`src/rtl/signed_divider_if.sv`:
```
// Handshake and data bundle for signed_divider: operands in, quotient/remainder/status out.
interface signed_divider_if;
    logic       start;
    logic [6:0] a;
    logic [3:0] b;
    logic [6:0] q;
    logic [3:0] r;
    logic       busy;
    logic       done;
    logic       err;

    modport master (output start, a, b, input q, r, busy, done, err);
    modport slave  (input start, a, b, output q, r, busy, done, err);
endinterface

```
`src/rtl/signed_divider.sv`:
```
// Sequential sign-magnitude restoring divider (7-bit / 4-bit), one quotient bit per clock.
// Optional macro SIGNED_DIVIDER_DBZ_EN: zero divisor finishes immediately with err=1.
module signed_divider (
    input  logic            clk,
    input  logic            rst_n,
    signed_divider_if.slave bus
);
    typedef enum logic [1:0] {IDLE, RUN, DONE} state_t;

    state_t     state;
    logic [6:0] a_q;
    logic [3:0] b_q;
    logic [3:0] rem;
    logic [5:0] quo;
    logic [2:0] cnt;
    logic [6:0] q_r;
    logic [3:0] r_r;
    logic       busy_r;
    logic       done_r;
    logic [3:0] shifted;
    logic [3:0] rem_next;
    logic       q_bit;

    // cnt walks the dividend magnitude MSB first, so it doubles as the bit index
    always_comb begin
        shifted  = {rem[2:0], a_q[cnt]};
        q_bit    = (shifted >= {1'b0, b_q[2:0]});
        rem_next = q_bit ? (shifted - {1'b0, b_q[2:0]}) : shifted;
    end

`ifdef SIGNED_DIVIDER_DBZ_EN
    logic err_r;
`endif

    always_ff @(posedge clk) begin
        if (!rst_n) begin
            state  <= IDLE;
            a_q    <= '0;
            b_q    <= '0;
            rem    <= '0;
            quo    <= '0;
            cnt    <= '0;
            q_r    <= '0;
            r_r    <= '0;
            busy_r <= 1'b0;
            done_r <= 1'b0;
`ifdef SIGNED_DIVIDER_DBZ_EN
            err_r  <= 1'b0;
`endif
        end else begin
            case (state)
                IDLE, DONE: begin
                    done_r <= 1'b0;
                    if (bus.start) begin
                        a_q <= bus.a;
                        b_q <= bus.b;
                        rem <= '0;
                        quo <= '0;
                        cnt <= 3'd5;
`ifdef SIGNED_DIVIDER_DBZ_EN
                        if (bus.b[2:0] == 3'b000) begin
                            state  <= DONE;
                            busy_r <= 1'b0;
                            done_r <= 1'b1;
                            q_r    <= {bus.a[6] ^ bus.b[3], 6'h3F};
                            r_r    <= {bus.a[6], 3'b000};
                            err_r  <= 1'b1;
                        end else begin
                            state  <= RUN;
                            busy_r <= 1'b1;
                        end
`else
                        state  <= RUN;
                        busy_r <= 1'b1;
`endif
                    end else begin
                        state  <= IDLE;
                        busy_r <= 1'b0;
                    end
                end
                RUN: begin
                    rem <= rem_next;
                    quo <= {quo[4:0], q_bit};
                    cnt <= cnt - 3'd1;
                    if (cnt == 3'd0) begin
                        state  <= DONE;
                        busy_r <= 1'b0;
                        done_r <= 1'b1;
                        q_r    <= {a_q[6] ^ b_q[3], quo[4:0], q_bit};
                        r_r    <= {a_q[6], rem_next[2:0]};
`ifdef SIGNED_DIVIDER_DBZ_EN
                        err_r  <= 1'b0;
`endif
                    end
                end
                default: begin
                    state  <= IDLE;
                    busy_r <= 1'b0;
                    done_r <= 1'b0;
                end
            endcase
        end
    end

    assign bus.q    = q_r;
    assign bus.r    = r_r;
    assign bus.busy = busy_r;
    assign bus.done = done_r;
`ifdef SIGNED_DIVIDER_DBZ_EN
    assign bus.err  = err_r;
`else
    assign bus.err  = 1'b0;
`endif
endmodule

```
`src/flat_wrapper.sv`:
```
// flat-port wrapper written by rule: the top's interface ports become plain ports
module signed_divider_flat 
  (clk, rst_n, bus_start, bus_a, bus_b, bus_q, bus_r, bus_busy, bus_done, bus_err);
  signed_divider_if bus_i ();
  input  logic clk;
  input  logic rst_n;
  input wire logic [$bits(bus_i.start)-1:0] bus_start;
  input wire logic [$bits(bus_i.a)-1:0] bus_a;
  input wire logic [$bits(bus_i.b)-1:0] bus_b;
  output wire logic [$bits(bus_i.q)-1:0] bus_q;
  output wire logic [$bits(bus_i.r)-1:0] bus_r;
  output wire logic [$bits(bus_i.busy)-1:0] bus_busy;
  output wire logic [$bits(bus_i.done)-1:0] bus_done;
  output wire logic [$bits(bus_i.err)-1:0] bus_err;
  assign bus_i.start = bus_start;
  assign bus_i.a = bus_a;
  assign bus_i.b = bus_b;
  assign bus_q = bus_i.q;
  assign bus_r = bus_i.r;
  assign bus_busy = bus_i.busy;
  assign bus_done = bus_i.done;
  assign bus_err = bus_i.err;
  signed_divider u_core (.clk(clk), .rst_n(rst_n), .bus(bus_i));
endmodule
```
`config.mk`:
```
export PLATFORM = ihp-sg13g2
export DESIGN_NAME = signed_divider_flat
export DESIGN_NICKNAME = d
export VERILOG_FILES = /design/src/rtl/signed_divider_if.sv /design/src/rtl/signed_divider.sv /design/src/flat_wrapper.sv
export SDC_FILE = /design/constraint.sdc
export NUM_CORES = 1
export LEC_CHECK = 0
export BUFFER_PORTS_ARGS = -buffer_cell sg13g2_buf_1
export CORE_UTILIZATION = 60
export DETAILED_ROUTE_END_ITERATION = 8
export PLACE_DENSITY_LB_ADDON = 0.15
export SLEW_MARGIN = 20
export SYNTH_ARGS = -nofsm -noshare
export SYNTH_HDL_FRONTEND = slang
export SYNTH_SLANG_ARGS = --single-unit
```
`constraint.sdc`:
```
create_clock -name clk -period 3.8 [get_ports clk]
set_input_delay 0.38 -clock clk [delete_from_list [all_inputs] [get_ports clk]]
set_output_delay 0.38 -clock clk [all_outputs]
set_load 0.05 [all_outputs]
```
`ihp-sg13g2_excerpts/config.mk`:
```
# From ihp-sg13g2/config.mk (excerpt)
# The design's config.mk overrides what is set with ?=.
export DONT_USE_CELLS += \
sg13g2_lgcp_1 \
sg13g2_sighold \
sg13g2_slgcp_1 \
sg13g2_dfrbp_2
export IO_PLACER_V ?= Metal2
export IO_PLACER_H ?= Metal3
export CORE_MARGIN ?= 17.5
export PLACE_DENSITY ?= 0.65
export MIN_ROUTING_LAYER    ?= Metal2
export MAX_ROUTING_LAYER    ?= Metal5
```
`ihp-sg13g2_excerpts/tech.lef`:
```
# From ihp-sg13g2/lef/sg13g2_tech.lef (excerpt)
LAYER Metal1
  TYPE ROUTING ;
  DIRECTION HORIZONTAL ;
  PITCH 0.42 ;
  WIDTH 0.16 ;
END Metal1
LAYER Metal2
  TYPE ROUTING ;
  DIRECTION VERTICAL ;
  PITCH 0.48 ;
  WIDTH 0.20 ;
END Metal2
LAYER Metal3
  TYPE ROUTING ;
  DIRECTION HORIZONTAL ;
  PITCH 0.42 ;
  WIDTH 0.20 ;
END Metal3
LAYER Metal4
  TYPE ROUTING ;
  DIRECTION VERTICAL ;
  PITCH 0.48 ;
  WIDTH 0.20 ;
END Metal4
LAYER Metal5
  TYPE ROUTING ;
  DIRECTION HORIZONTAL ;
  PITCH 0.42 ;
  WIDTH 0.20 ;
END Metal5
# From ihp-sg13g2/lef/sg13g2_stdcell.lef (excerpt)
SITE CoreSite
  CLASS CORE ;
  SIZE 0.48 BY 3.78 ;
END CoreSite
```
`ihp-sg13g2_excerpts/setRC.tcl`:
```
# From ihp-sg13g2/setRC.tcl (excerpt)
# Resistance in kohm and capacitance in pF, per um of wire. Final timing uses extracted values instead.
set_layer_rc -layer Metal2 -resistance 2.53519E-03 -capacitance 1.69121E-04
set_layer_rc -layer Metal3 -resistance 1.54329E-03 -capacitance 1.82832E-04
set_layer_rc -layer Metal4 -resistance 6.31424E-04 -capacitance 1.66454E-04
set_layer_rc -layer Metal5 -resistance 6.84051E-04 -capacitance 8.57431E-05
set_wire_rc -signal -resistance 2.07259E-03 -capacitance 1.73072E-04
set_wire_rc -clock -resistance 2.48603E-03 -capacitance 1.44812E-04
```
`ihp-sg13g2_excerpts/cells.lib`:
```
/* Excerpt of the cell library that the flow read, with its values unchanged. Cells: for some kinds
   of gate, the type with the most total area after synthesis (run 1). Some cells of the worst setup
   path after synthesis (run 1) are included. Some of that path's arcs have their delay table, in
   full. Of an arc's conditions, only those that set its delay on the path are kept. Other cells,
   attributes and tables are omitted. */
/* ihp-sg13g2/lib/sg13g2_stdcell_typ_1p20V_25C.lib */
library (sg13g2_stdcell_typ_1p20V_25C) {
  delay_model : table_lookup;
  capacitive_load_unit (1,pf);
  leakage_power_unit : "1pW";
  time_unit : "1ns";
  voltage_unit : "1V";
  nom_temperature : 25;
  nom_voltage : 1.2;
  operating_conditions (sg13g2_stdcell_typ_1p20V_25C) {
    process : 1;
    temperature : 25;
    voltage : 1.2;
  }
  lu_table_template (TIMING_DELAY_7x7ds1) {
    variable_1 : input_net_transition;
    variable_2 : total_output_net_capacitance;
  }
  cell (sg13g2_a21oi_1) {
    area : 9.072;
    cell_leakage_power : 114.477;
    pin (Y) {
      direction : "output";
      function : "!((A1*A2)+B1)";
    }
    pin (A1) {
      direction : "input";
      capacitance : 0.00301392;
    }
    pin (A2) {
      direction : "input";
      capacitance : 0.00304949;
    }
    pin (B1) {
      direction : "input";
      capacitance : 0.00287829;
    }
  }
  cell (sg13g2_buf_4) {
    area : 14.5152;
    pin (X) {
      direction : "output";
      function : "A";
      timing () {
        related_pin : "A";
        timing_sense : positive_unate;
        timing_type : combinational;
        cell_fall (TIMING_DELAY_7x7ds1) {
          index_1 ("0.0186, 0.0966, 0.174, 0.3294, 0.6408, 1.263, 2.5074");
          index_2 ("0.001, 0.0936, 0.156, 0.2592, 0.432, 0.72, 1.2");
          values ( \
            "0.0624446, 0.126646, 0.162059, 0.219971, 0.3164, 0.47678, 0.744084", \
            "0.0998451, 0.165055, 0.200625, 0.258456, 0.354944, 0.515315, 0.782426", \
            "0.124525, 0.191821, 0.227359, 0.285247, 0.381483, 0.541902, 0.809068", \
            "0.159644, 0.231784, 0.267445, 0.325087, 0.421314, 0.581694, 0.848629", \
            "0.206049, 0.287523, 0.324136, 0.381138, 0.476863, 0.636349, 0.903047", \
            "0.260422, 0.356317, 0.393672, 0.451581, 0.546171, 0.704788, 0.970741", \
            "0.316414, 0.433542, 0.476436, 0.536923, 0.632485, 0.792146, 1.05667" \
          );
        }
      }
    }
    pin (A) {
      direction : "input";
      capacitance : 0.00370215;
    }
  }
  cell (sg13g2_dfrbpq_1) {
    area : 48.9888;
    cell_leakage_power : 510.516;
    pin (Q) {
      direction : "output";
      function : "IQ";
    }
    pin (CLK) {
      direction : "input";
      capacitance : 0.00276968;
    }
    pin (D) {
      direction : "input";
      capacitance : 0.00141962;
    }
    pin (RESET_B) {
      direction : "input";
      capacitance : 0.00508666;
    }
    ff (IQ,IQN) {
      clear : "RESET_B'";
      clocked_on : "CLK";
      next_state : "D";
    }
  }
  cell (sg13g2_mux2_1) {
    area : 18.144;
    pin (X) {
      direction : "output";
      function : "(!S*A0)+(S*A1)";
      timing () {
        related_pin : "S";
        timing_sense : negative_unate;
        timing_type : combinational;
        when : "(A0 * !A1)";
        cell_fall (TIMING_DELAY_7x7ds1) {
          index_1 ("0.0186, 0.0966, 0.174, 0.3294, 0.6408, 1.263, 2.5074");
          index_2 ("0.001, 0.0234, 0.039, 0.0648, 0.108, 0.18, 0.3");
          values ( \
            "0.138607, 0.204684, 0.240811, 0.299048, 0.395457, 0.555442, 0.821987", \
            "0.171992, 0.237997, 0.274246, 0.332492, 0.428918, 0.58914, 0.855724", \
            "0.193266, 0.259153, 0.295551, 0.353757, 0.450214, 0.610351, 0.876965", \
            "0.223782, 0.289763, 0.326061, 0.384371, 0.480781, 0.640974, 0.90745", \
            "0.268417, 0.334422, 0.370815, 0.429111, 0.525507, 0.685743, 0.952196", \
            "0.330238, 0.396961, 0.433315, 0.491585, 0.588106, 0.748273, 1.01484", \
            "0.412935, 0.481315, 0.517845, 0.576458, 0.672935, 0.833431, 1.0999" \
          );
        }
      }
    }
    pin (A0) {
      direction : "input";
      capacitance : 0.00278055;
    }
    pin (A1) {
      direction : "input";
      capacitance : 0.00288461;
    }
    pin (S) {
      direction : "input";
      capacitance : 0.00505031;
    }
  }
  cell (sg13g2_nand2_1) {
    area : 7.2576;
    cell_leakage_power : 81.2456;
    pin (Y) {
      direction : "output";
      function : "!(A*B)";
    }
    pin (A) {
      direction : "input";
      capacitance : 0.00288593;
    }
    pin (B) {
      direction : "input";
      capacitance : 0.00297812;
    }
  }
  cell (sg13g2_o21ai_1) {
    area : 9.072;
    cell_leakage_power : 126.64;
    pin (Y) {
      direction : "output";
      function : "!((A1+A2)*B1)";
    }
    pin (A1) {
      direction : "input";
      capacitance : 0.00337155;
    }
    pin (A2) {
      direction : "input";
      capacitance : 0.0033406;
    }
    pin (B1) {
      direction : "input";
      capacitance : 0.00320963;
    }
  }
}
```
== The excerpt's cells in the synthesized netlist (run 1) ==
Cells by type
  dfrbpq_1: count 36, total area 1763.6 µm²
  nand2_1: count 35, total area 254.0 µm²
  a21oi_1: count 25, total area 226.8 µm²
  o21ai_1: count 14, total area 127.0 µm²
  mux2_1: count 4, total area 72.6 µm²
  buf_4: count 1, total area 14.5 µm²
  types not in the excerpt (21): count 79, total area 727.4 µm²
  all cells: count 194, total area 3185.9 µm²

== Cell delays on the worst setup path before layout (run 1) ==
OpenSTA, ideal clock, no wires.
Start of the path
  kind: reg2reg
  launch clock arrival: 0.0000 ns
Arc by arc
  dfrbpq_1: arc CLK to Q, edge in and out rise to rise, input slew 0.0000 ns, fanout 1, load 0.0087 pF, arc delay 0.1698 ns
  buf_8: arc A to X, edge in and out rise to rise, input slew 0.0467 ns, fanout 7, load 0.0273 pF, arc delay 0.0799 ns
  mux2_1: arc S to X, edge in and out rise to fall, input slew 0.0283 ns, fanout 1, load 0.0027 pF, arc delay 0.1479 ns
  mux4_1: arc A2 to X, edge in and out fall to fall, input slew 0.0347 ns, fanout 1, load 0.0036 pF, arc delay 0.1857 ns
  buf_4: arc A to X, edge in and out fall to fall, input slew 0.0403 ns, fanout 9, load 0.0289 pF, arc delay 0.0923 ns
  o21ai_1: arc A1 to Y, edge in and out fall to rise, input slew 0.0373 ns, fanout 1, load 0.0052 pF, arc delay 0.1034 ns
  xor2_1: arc B to X, edge in and out rise to rise, input slew 0.0919 ns, fanout 3, load 0.0103 pF, arc delay 0.1587 ns
  mux2_1: arc S to X, edge in and out rise to fall, input slew 0.1158 ns, fanout 1, load 0.0030 pF, arc delay 0.1832 ns
  a21oi_1: arc A2 to Y, edge in and out fall to rise, input slew 0.0359 ns, fanout 1, load 0.0014 pF, arc delay 0.0636 ns
At the end point
  arrival time: 1.1843 ns
  required time: 3.6757 ns
  setup slack: 2.4914 ns

==> impl_metrics.json, run 1 <==
{
  "status": "completed",
  "total_power_uw": 800,
  "dieHeight_um": 108,
  "synthCells": 194,
  "pwr-share-comb_pct": 9.8,
  "start_kind": "register",
  "rsz0062_at_grt": "no",
  "drive_above_1_share_pct": 3.73,
  "powerDensity_mw_per_mm2": 213,
  "cts_tree": "done",
  "start_util_pct": 64.6,
  "ys_seq_elements": 36,
  "arrival_ps": 1530,
  "tap_cells": 0,
  "cts_repair_resize_count": 0,
  "drcViolationCount": 0,
  "cts.sinks": 36,
  "cts-root-buf": "buf_4",
  "p_int_uw": 654,
  "cts_setup_buffers": 0,
  "synth_area_mm2": 0.00319,
  "first_global_vias": 1426,
  "max-vdd-ir-drop_uv": 3160,
  "drt-wirelength-per-cell_um": 18.0,
  "coreArea_mm2": 0.00493,
  "p_leak_uw": 0.0867,
  "critical_path_class": "register to register",
  "seq_power_share_pct": 68.0,
  "globalRouteOverflowTotal": 0,
  "tightest_slew_ps": 516,
  "place_inst": 255,
  "finalSetupTns_ps": 0,
  "cts.htree.levels": 3,
  "wl_mm": 4.83,
  "yosysUniqueCellTypes": 27,
  "die_width_um": 108,
  "die_area_mm2": 0.0116,
  "drv_fanout": 0,
  "syn_avg_cell_area_um2": 16.4,
  "dr_total_vias": 1404,
  "p_clk_share_pct": 22.2,
  "clkTransAtPathRegs_ps": 40,
  "ys_seq_area_share_pct": 55.4,
  "fin_hold_ws_ps": 296,
  "drt_iter0_drc": 83,
  "rows": 18,
  "stdcell_count": 268,
  "place_congestion": 0.474,
  "io_buffers": 26,
  "end_kind": "register",
  "max_freq_mhz": 698,
  "grt_usage_pct": 6.38,
  "ant_nets": 0,
  "slew-limit-headroom_pct": 79.4,
  "clockBufferDepth": 2,
  "power_switching_share_pct": 18.3,
  "r2r_slack_ps": 2370,
  "p_sw_uw": 146,
  "period_needed_ps": 1430,
  "dp_hpwl_mm": 3.78,
  "yosysWarnings": 1,
  "critical_path.max_fanout": 8,
  "detail_route.first_pass.iterations": 4,
  "final_core_utilization_pct": 76.2,
  "area_growth_pct": 17.9,
  "cts_buffers": 9,
  "grt_pass1_wl_mm": 8.04,
  "finalNetCount": 280,
  "n_antenna_cell": 0,
  "hold_viol": 0,
  "worstPathRequired_ps": 3900,
  "post-route-period-util_pct": 37.7,
  "hp-class": "register to register",
  "setup_viol": 0,
  "finalClockSkew_ps": 6.35,
  "viasPerCell": 5.24,
  "synth-main-ff-cell": "dfrbpq_1",
  "ios": 28,
  "clk_latency_ps": 220,
  "antenna_found_initial": 0,
  "cap_violations": 0,
  "grt_max_degree": 9,
  "hold_buffers": 0,
  "slew_violations": 0
}
==> worst max-delay path, stage by stage, from the launching register on <==
cell and delay [ps]:
dfrbpq_1 260, mux2_1 190, mux4_1 210, buf_1 150, o21ai_1 150, a21oi_1 90, nor3_1 170, a21oi_1 90
==> final timing paths <==
kind	start	endpoint	cells past startpoint
worst max-delay path	u_core.cnt[1]$_SDFFE_PN0P_	u_core.bus.r[1]$_SDFFE_PN0P_	7
worst min-delay path	u_core.bus.q[4]$_SDFFE_PN0P_	u_core.bus.q[4]$_SDFFE_PN0P_	2
worst max register to register	u_core.cnt[1]$_SDFFE_PN0P_	u_core.bus.r[1]$_SDFFE_PN0P_	7
worst min register to register	u_core.bus.q[4]$_SDFFE_PN0P_	u_core.bus.q[4]$_SDFFE_PN0P_	2
==> area by class of cell <==
cell class                      count  area [um^2]
Multi-Input combinational cell    136         1260
Inverter                           10         54.4
Tie cell                           37          269
Sequential cell                    36         1760
Fill cell                         234         1170
Clock buffer                        9          131
Timing Repair Buffer               36          261
Clock inverter                      4         21.8
==> cell usage after synthesis (all sizes together), types with 2 or more instances <==
| cell | instances | area share (%) |
|---|---|---|
| inv | 10 | 1.7 |
| xor2 | 2 | 0.91 |
| a22oi | 4 | 1.4 |
| and2 | 3 | 0.85 |
| buf | 10 | 3.0 |
| nor2 | 11 | 2.5 |
| o21ai | 14 | 4.0 |
| nor3 | 12 | 3.4 |
| nand3b | 2 | 0.80 |
| nand2b | 13 | 3.7 |
| mux2 | 4 | 2.3 |
| a21oi | 25 | 7.1 |
| dfrbpq | 36 | 55 |
| nor2b | 3 | 0.85 |
| nand2 | 36 | 8.3 |
==> kinds of logic after synthesis <==
group           after synthesis  synth area share (%)
xor+xnor                      3                  1.37
mux                           5                  3.47
buf+inv                      20                  4.73
flops                        36                  55.4
compound gates               43                  12.5
simple gates                 85                  22.2
other cells                   2                 0.456
==> stage by stage <==
stage               worst slack, ps  cell area, um^2
floorplan                      2490             3440
global placement               2350             3610
detailed placement             2370             3610
CTS                            2360             3760
global route                   2270             3760
finish                         2370             3760
==> layer usage <==
metal | GRT usage, % | vias up | routed length (um)
Metal5 | 0 | - | 0
Metal4 | 0 | 0 | 79
Metal3 | 9.85 | 24 | 2110
Metal2 | 16.5 | 599 | 2640
Metal1 | - | 781 | -
==> registers in the layout (all words and copies together), names as in the netlist <==
register,count
u_core.a_q,7
u_core.b_q,4
u_core.bus.busy,1
u_core.bus.done,1
u_core.bus.q,7
u_core.bus.r,4
u_core.cnt,3
u_core.quo,5
u_core.rem,3
u_core.state,1
==> cells in the final DEF, fill, tap and decap left out, types with 11 or more instances in the layout <==
cell type	synthesis	final
buf_1	8	36
dfrbpq_1	36	36
tiehi	1	36
nand2_1	35	35
a21oi_1	25	25
inv_1	10	14
o21ai_1	14	14
nand2b_1	13	13
nor3_1	12	12
nor2_1	11	11
==> power by group through the flow <==
stage	registers, uW	clock network [uW]	logic (uW)
floorplan	557	0	54.2
global placement	550	0	77.0
detailed placement	550	0	77.7
CTS	544	182	78.0
global route	545	194	87.3
finish	544	178	78.4
(Power assumes the default switching activity.)
==> run 2: changes to the inputs <==
--- a/config.mk
+++ b/config.mk
@@ -5,8 +5,9 @@
 export SDC_FILE = /design/constraint.sdc
 export NUM_CORES = 1
 export LEC_CHECK = 0
+export ABC_AREA = 1
 export BUFFER_PORTS_ARGS = -buffer_cell sg13g2_buf_1
-export CORE_UTILIZATION = 60
+export CORE_UTILIZATION = 56
 export DETAILED_ROUTE_END_ITERATION = 8
 export PLACE_DENSITY_LB_ADDON = 0.15
 export SLEW_MARGIN = 20
==> constraint.sdc (replaced) <==
create_clock -name clk -period 1.4 [get_ports clk]
set_input_delay 0.14 -clock clk [delete_from_list [all_inputs] [get_ports clk]]
set_output_delay 0.14 -clock clk [all_outputs]
set_load 0.05 [all_outputs]
==> run 2 against run 1 <==
Area after synthesis shrank 3.2%. Sequential share of layout area grew 0.79 points. Final cell count up 0.37%. Clock power rose to 2.7 times the previous value. Sequential power increased to 2.8 times the previous value. Setup slack got worse by 2200 ps. Routed wire length increased by 0.64%. Critical endpoint is now u_core.bus.r[0]$_SDFFE_PN0P_. Largest cell class unchanged. Highest routed layer unchanged.
==> impl_metrics.json, run 2 <==
{
  "status": "completed",
  "crit_start": "u_core.cnt[1]$_SDFFE_PN0P_",
  "finalNetCount": 281,
  "drive_above_1_share_pct": 10.4,
  "yosysUniqueCellTypes": 22,
  "ys_seq_elements": 36,
  "reg2reg_from": "u_core.cnt[1]$_SDFFE_PN0P_",
  "io_buffers": 26,
  "power_switching_share_pct": 21.3,
  "syn_avg_cell_area_um2": 16.1,
  "final_core_utilization_pct": 69.7,
  "total_power_uw": 2330,
  "antenna_found_initial": 0,
  "rsz0062_at_grt": "no",
  "hold_viol": 0,
  "post-route-period-util_pct": 85.5,
  "crit_top_cell": "nand2_2",
  "finalClockSkew_ps": 3.62,
  "final_common_cell": "buf_1",
  "p_sw_uw": 496,
  "max_freq_mhz": 835,
  "cts_tree": "done",
  "end_kind": "register",
  "clkTransAtPathRegs_ps": 40,
  "grt_pass1_wl_mm": 8.23,
  "yosys.area.top_type": "dfrbpq_1",
  "ys_seq_area_share_pct": 57.2,
  "cts.sinks": 36,
  "layout_common_cells": "buf_1, tiehi, dfrbpq_1",
  "place_congestion": 0.481,
  "slowest_stage": "dfrbpq_1",
  "detail_route.first_pass.iterations": 4,
  "grt_usage_pct": 6.23,
  "synthTopCellsByCount": "dfrbpq_1, o21ai_1, a21oi_1",
  "worstPathCellList": "inv_2, nor2_1, a21oi_1, nand2_1, nand2_2, nand2_2, nand2_2, nand2_2, nand2_2, nand2_2, nand2_1, nand2_2, nand2_1, a21oi_2",
  "tightest_slew_ps": 274,
  "max-vdd-ir-drop_uv": 5300,
  "p_clk_share_pct": 20.6,
  "r2r_slack_ps": 200,
  "area_growth_pct": 19.9,
  "synth-main-ff-cell": "dfrbpq_1",
  "start_util_pct": 58.1,
  "dr_total_vias": 1338,
  "drt_iter0_drc": 66,
  "cp_top_family": "simple AND/OR/NAND/NOR gates",
  "ant_nets": 0,
  "slew_violations": 0,
  "metal3_length_mm": 2.12,
  "critical_path.max_fanout": 6,
  "wl_metal2_mm": 2.68,
  "p_int_uw": 1830,
  "rows": 19,
  "clk_latency_ps": 220,
  "hold_end": "u_core.a_q[4]$_SDFFE_PN0P_",
  "dieHeight_um": 109,
  "wl_metal4_um": 55,
  "p_leak_uw": 0.113,
  "worstPathRequired_ps": 1500,
  "synth_area_mm2": 0.00308,
  "critical_path_class": "register to register",
  "hp-start": "bus_a[4]",
  "seq_power_share_pct": 65.5,
  "tap_cells": 0,
  "yosysWarnings": 1,
  "grt_max_degree": 9,
  "hp-class": "primary input to register",
  "netlist_top_cells_area": "dfrbpq_1, o21ai_1, a21oi_1, nand2_1, inv_1",
  "n_antenna_cell": 0,
  "drv_fanout": 0,
  "cp_slowest_stage_delay_ps": 240,
  "reg2reg_depth": 14,
  "viasPerCell": 4.97,
  "coreArea_mm2": 0.00531,
  "cts-root-buf": "buf_4",
  "holdPathStages": 3,
  "die_area_mm2": 0.0119,
  "globalRouteOverflowTotal": 0,
  "start_kind": "register",
  "drcViolationCount": 0,
  "first_global_vias": 1438,
  "synth_top_area_share_pct": 57.2,
  "slew-limit-headroom_pct": 89.1,
  "cts.htree.levels": 3,
  "r2r_end": "u_core.bus.r[0]$_SDFFE_PN0P_",
  "dp_hpwl_mm": 3.88,
  "powerDensity_mw_per_mm2": 630,
  "cts_buffers": 9,
  "die_width_um": 109,
  "finalSetupTns_ps": 0,
  "ios": 28,
  "fin_hold_ws_ps": 118,
  "path_buf_inv": 1,
  "wl_mm": 4.86,
  "pwr-share-comb_pct": 14.0,
  "hold_buffers": 0,
  "synthCells": 192,
  "arrival_ps": 1290,
  "synth.most_common_cell": "dfrbpq_1",
  "period_needed_ps": 1200,
  "clockBufferDepth": 2,
  "cap_violations": 0,
  "setup_viol": 0,
  "drt-wirelength-per-cell_um": 18.1
}
## run 2: worst register-to-register path, stage by stage, from the launching register on
cell,delay (ps)
dfrbpq_1,240
inv_2,50
nor2_1,60
a21oi_1,70
nand2_1,60
nand2_2,90
nand2_2,50
nand2_2,50
nand2_2,50
nand2_2,50
nand2_2,60
nand2_1,70
nand2_2,40
nand2_1,70
a21oi_2,70
## run 2: power by group through the flow
| stage | clock network, uW | logic (uW) | registers, uW |
|---|---|---|---|
| 2_1_floorplan | 0 | 196 | 1590 |
| 3_3_place_gp | 0 | 319 | 1540 |
| 3_5_place_dp | 0 | 325 | 1540 |
| 4_1_cts | 493 | 327 | 1520 |
| 5_1_grt | 530 | 370 | 1530 |
| 6_report | 479 | 326 | 1530 |
## run 2: cells by family after synthesis
family	Yosys count	share of synthesized area, %
buffers and inverters	36	7.24
and+or+nand+nor	52	14.5
xor gates and xnor gates	4	1.88
AOI/OAI and AO/OA	62	18.8
other	2	0.471
DFF	36	57.2
## run 2: worst max path at each step
stage / to / slack [ps] / cells after the start
2_1_floorplan: u_core.bus.q[0]$_SDFFE_PN0P_ / 280 / 7
3_3_place_gp: u_core.bus.r[1]$_SDFFE_PN0P_ / 240 / 14
3_5_place_dp: u_core.bus.r[1]$_SDFFE_PN0P_ / 200 / 13
4_1_cts: u_core.bus.r[1]$_SDFFE_PN0P_ / 170 / 13
5_1_grt: u_core.bus.r[0]$_SDFFE_PN0P_ / 30 / 14
6_report: u_core.bus.r[0]$_SDFFE_PN0P_ / 200 / 14
## run 2: final cells by class
cell class	instances	area, um^2
clock buffer	9	131
clock inverter	4	21.8
fill	274	1610
inverter	28	161
multi-input combinational	118	1080
sequential	36	1770
tie	37	269
timing repair buffer	37	269
## run 2: stage by stage
stage | std cells | cell area (um^2) | setup WS [ps]
finish | 269 | 3700 | 203
global route | 269 | 3700 | 28.2
CTS | 269 | 3700 | 170
detailed placement | 256 | 3550 | 195
global placement | 256 | 3550 | 239
floorplan | 227 | 3340 | 278
## run 2: routing by layer
| metal | vias up | global-route usage [%] | share of wire, % |
|---|---|---|---|
| Metal1 | 765 | - | - |
| Metal3 | 10 | 9.60 | 44 |
| Metal2 | 563 | 16.2 | 55 |
| Metal4 | 0 | 0 | 1.1 |
| Metal5 | - | 0 | 0 |
## run 2: what timing repair did
| item | CTS | global route |
|---|---|---|
| resized for setup | 0 | 1 |
| endpoints found under the setup margin | 0 | 1 |
| setup buffers | 0 | 0 |
==> run 3: changes to the inputs <==
--- a/config.mk
+++ b/config.mk
@@ -8,8 +8,9 @@
 export ABC_AREA = 1
 export BUFFER_PORTS_ARGS = -buffer_cell sg13g2_buf_1
 export CORE_UTILIZATION = 56
+export CTS_CLUSTER_SIZE = 4
 export DETAILED_ROUTE_END_ITERATION = 8
-export PLACE_DENSITY_LB_ADDON = 0.15
+export PLACE_DENSITY = 0.89
 export SLEW_MARGIN = 20
 export SYNTH_ARGS = -nofsm -noshare
 export SYNTH_HDL_FRONTEND = slang
==> run 3 against run 2 <==
Fmax decreased by 4.0%. Utilization down 0.17 points. Sequential cell count stayed put. Sequential share of layout area up 0.068 points. Critical path depth unchanged. Largest cell class unchanged. Highest routed layer unchanged.
==> impl_metrics.json, run 3 (synthesis gave the netlist of run 2 again) <==
{
  "layout_common_cells": "buf_1, dfrbpq_1, tiehi",
  "rsz0062_at_grt": "no",
  "r2r_end": "u_core.bus.r[1]$_SDFFE_PN0P_",
  "dp_hpwl_mm": 4.02,
  "reg2reg_from": "u_core.cnt[0]$_SDFFE_PN0P_",
  "period_needed_ps": 1250,
  "metal2_usage_pct": 17.9,
  "r2r_slack_ps": 150,
  "globalRouteOverflowTotal": 0,
  "finalSetupTns_ps": 0,
  "tap_cells": 0,
  "drv_fanout": 0,
  "gr-max-usage-layer": "Metal2",
  "area_growth_pct": 19.6,
  "drt-wirelength-per-cell_um": 18.7,
  "grt_usage_pct": 6.40,
  "max-vdd-ir-drop_uv": 5730,
  "hold_viol": 0,
  "slew_violations": 0,
  "ant_nets": 0,
  "holdPathStages": 3,
  "n_antenna_cell": 0,
  "hp-class": "primary input to register",
  "post-route-period-util_pct": 89.1,
  "p_leak_uw": 0.118,
  "grt_pass1_wl_mm": 8.32,
  "slowest_stage": "dfrbpq_1",
  "cp_slowest_stage_delay_ps": 270,
  "worstPathRequired_ps": 1500,
  "clkTransAtPathRegs_ps": 40,
  "first_global_vias": 1406,
  "hp-start": "bus_a[3]",
  "hold_buffers": 0,
  "cts_setup_buffers": 0,
  "drive_above_1_share_pct": 10.1,
  "use_metal4_pct": 0,
  "dr_total_vias": 1375,
  "clockBufferDepth": 2,
  "place_congestion": 0.471,
  "grt_max_degree": 9,
  "start_util_pct": 58.1,
  "wl_metal4_um": 160,
  "cts_repair_resize_count": 0,
  "critical_path.max_fanout": 7,
  "drt_iter0_drc": 122,
  "total_power_uw": 2330,
  "dieHeight_um": 109,
  "viasPerCell": 5.13,
  "reg2reg_depth": 14,
  "hold_end": "u_core.a_q[3]$_SDFFE_PN0P_",
  "setup_viol": 0,
  "arrival_ps": 1350,
  "worstPathCellList": "inv_4, nand3_1, nor2b_2, nand2_2, nand2_2, nand2_2, nand2_2, nand2_2, nand2_2, nand2_2, inv_2, nor2b_2, nor2_2, a21oi_1",
  "metal3_usage_pct": 8.94,
  "start_kind": "register",
  "powerDensity_mw_per_mm2": 631,
  "antenna_found_initial": 0,
  "slew-limit-headroom_pct": 89.9,
  "die_width_um": 109,
  "rows": 19,
  "finalClockSkew_ps": 4.10,
  "crit_top_cell": "nand2_2",
  "io_buffers": 26,
  "end_kind": "register",
  "wl_metal2_mm": 2.83,
  "cap_violations": 0,
  "metal3_length_mm": 2.02,
  "cts.sinks": 36,
  "cts_tree": "done",
  "tightest_slew_ps": 254,
  "max_freq_mhz": 802,
  "cts.htree.levels": 3,
  "cts_buffers": 9,
  "cts-root-buf": "buf_4",
  "die_area_mm2": 0.0119,
  "status": "completed",
  "wl_mm": 5.01,
  "coreArea_mm2": 0.00531,
  "finalNetCount": 280,
  "critical_path_class": "register to register",
  "clk_latency_ps": 220,
  "drcViolationCount": 0,
  "detail_route.first_pass.iterations": 4,
  "ios": 28
}
## run 3: changes by cell type in the layout (fill, tap and decap cells not counted)
cell,before,now
buf_1,37,36
dfrbpq_2,1,0
dfrbpq_1,35,36
## run 3: cell type report
class / instances / area, um^2
repair buffers: 36 / 261
clock inverters: 4 / 21.8
flip-flops and latches: 36 / 1760
multi-input cells: 118 / 1080
fillers: 255 / 1620
tie cells: 37 / 269
inverters: 28 / 161
clock buffers: 9 / 131
## run 3: worst max-delay path by stage
stage | from | endpoint | slack (ps) | depth (start not counted)
final | u_core.cnt[0]$_SDFFE_PN0P_ | u_core.bus.r[1]$_SDFFE_PN0P_ | 150 | 14
after global routing | u_core.cnt[0]$_SDFFE_PN0P_ | u_core.rem[0]$_SDFFE_PN0P_ | 20 | 14
after CTS | u_core.cnt[0]$_SDFFE_PN0P_ | u_core.bus.r[1]$_SDFFE_PN0P_ | 140 | 14
after detailed placement | u_core.cnt[0]$_SDFFE_PN0P_ | u_core.bus.r[1]$_SDFFE_PN0P_ | 160 | 14
after global placement | u_core.cnt[0]$_SDFFE_PN0P_ | u_core.rem[1]$_SDFFE_PN0P_ | 190 | 14
after floorplan | u_core.bus.busy$_SDFFE_PN0P_ | u_core.bus.q[0]$_SDFFE_PN0P_ | 280 | 7
## run 3: stage by stage
stage	cell area (um^2)	worst slack, ps	util [%]	instances	hold slack, ps
final	3690	153	69.5	268	118
after global routing	3690	20.1	69.5	268	103
after CTS	3690	144	69.5	268	111
after detailed placement	3540	160	66.6	255	280
after global placement	3540	194	66.6	255	280
after floorplan	3340	278	-	227	266
## run 3: critical path, delay by kind of cell (launching register included)
family                 cells  cell delay (ps)
buffers and inverters      2              130
AO/OA/AOI/OAI              1               70
AND/OR/NAND/NOR           11              650
flip-flops                 1              270
## run 3: where the power goes
group	internal (uW)	switching, uW
Sequential	1490	31.9
Clock	244	231
Combinational	96.1	234
## run 3: metal layers
layer   share of wire [%]  up-vias
Metal3                 40       29
Metal4                3.2        0
Metal1                  -      762
Metal2                 56      584
Metal5                  0        -
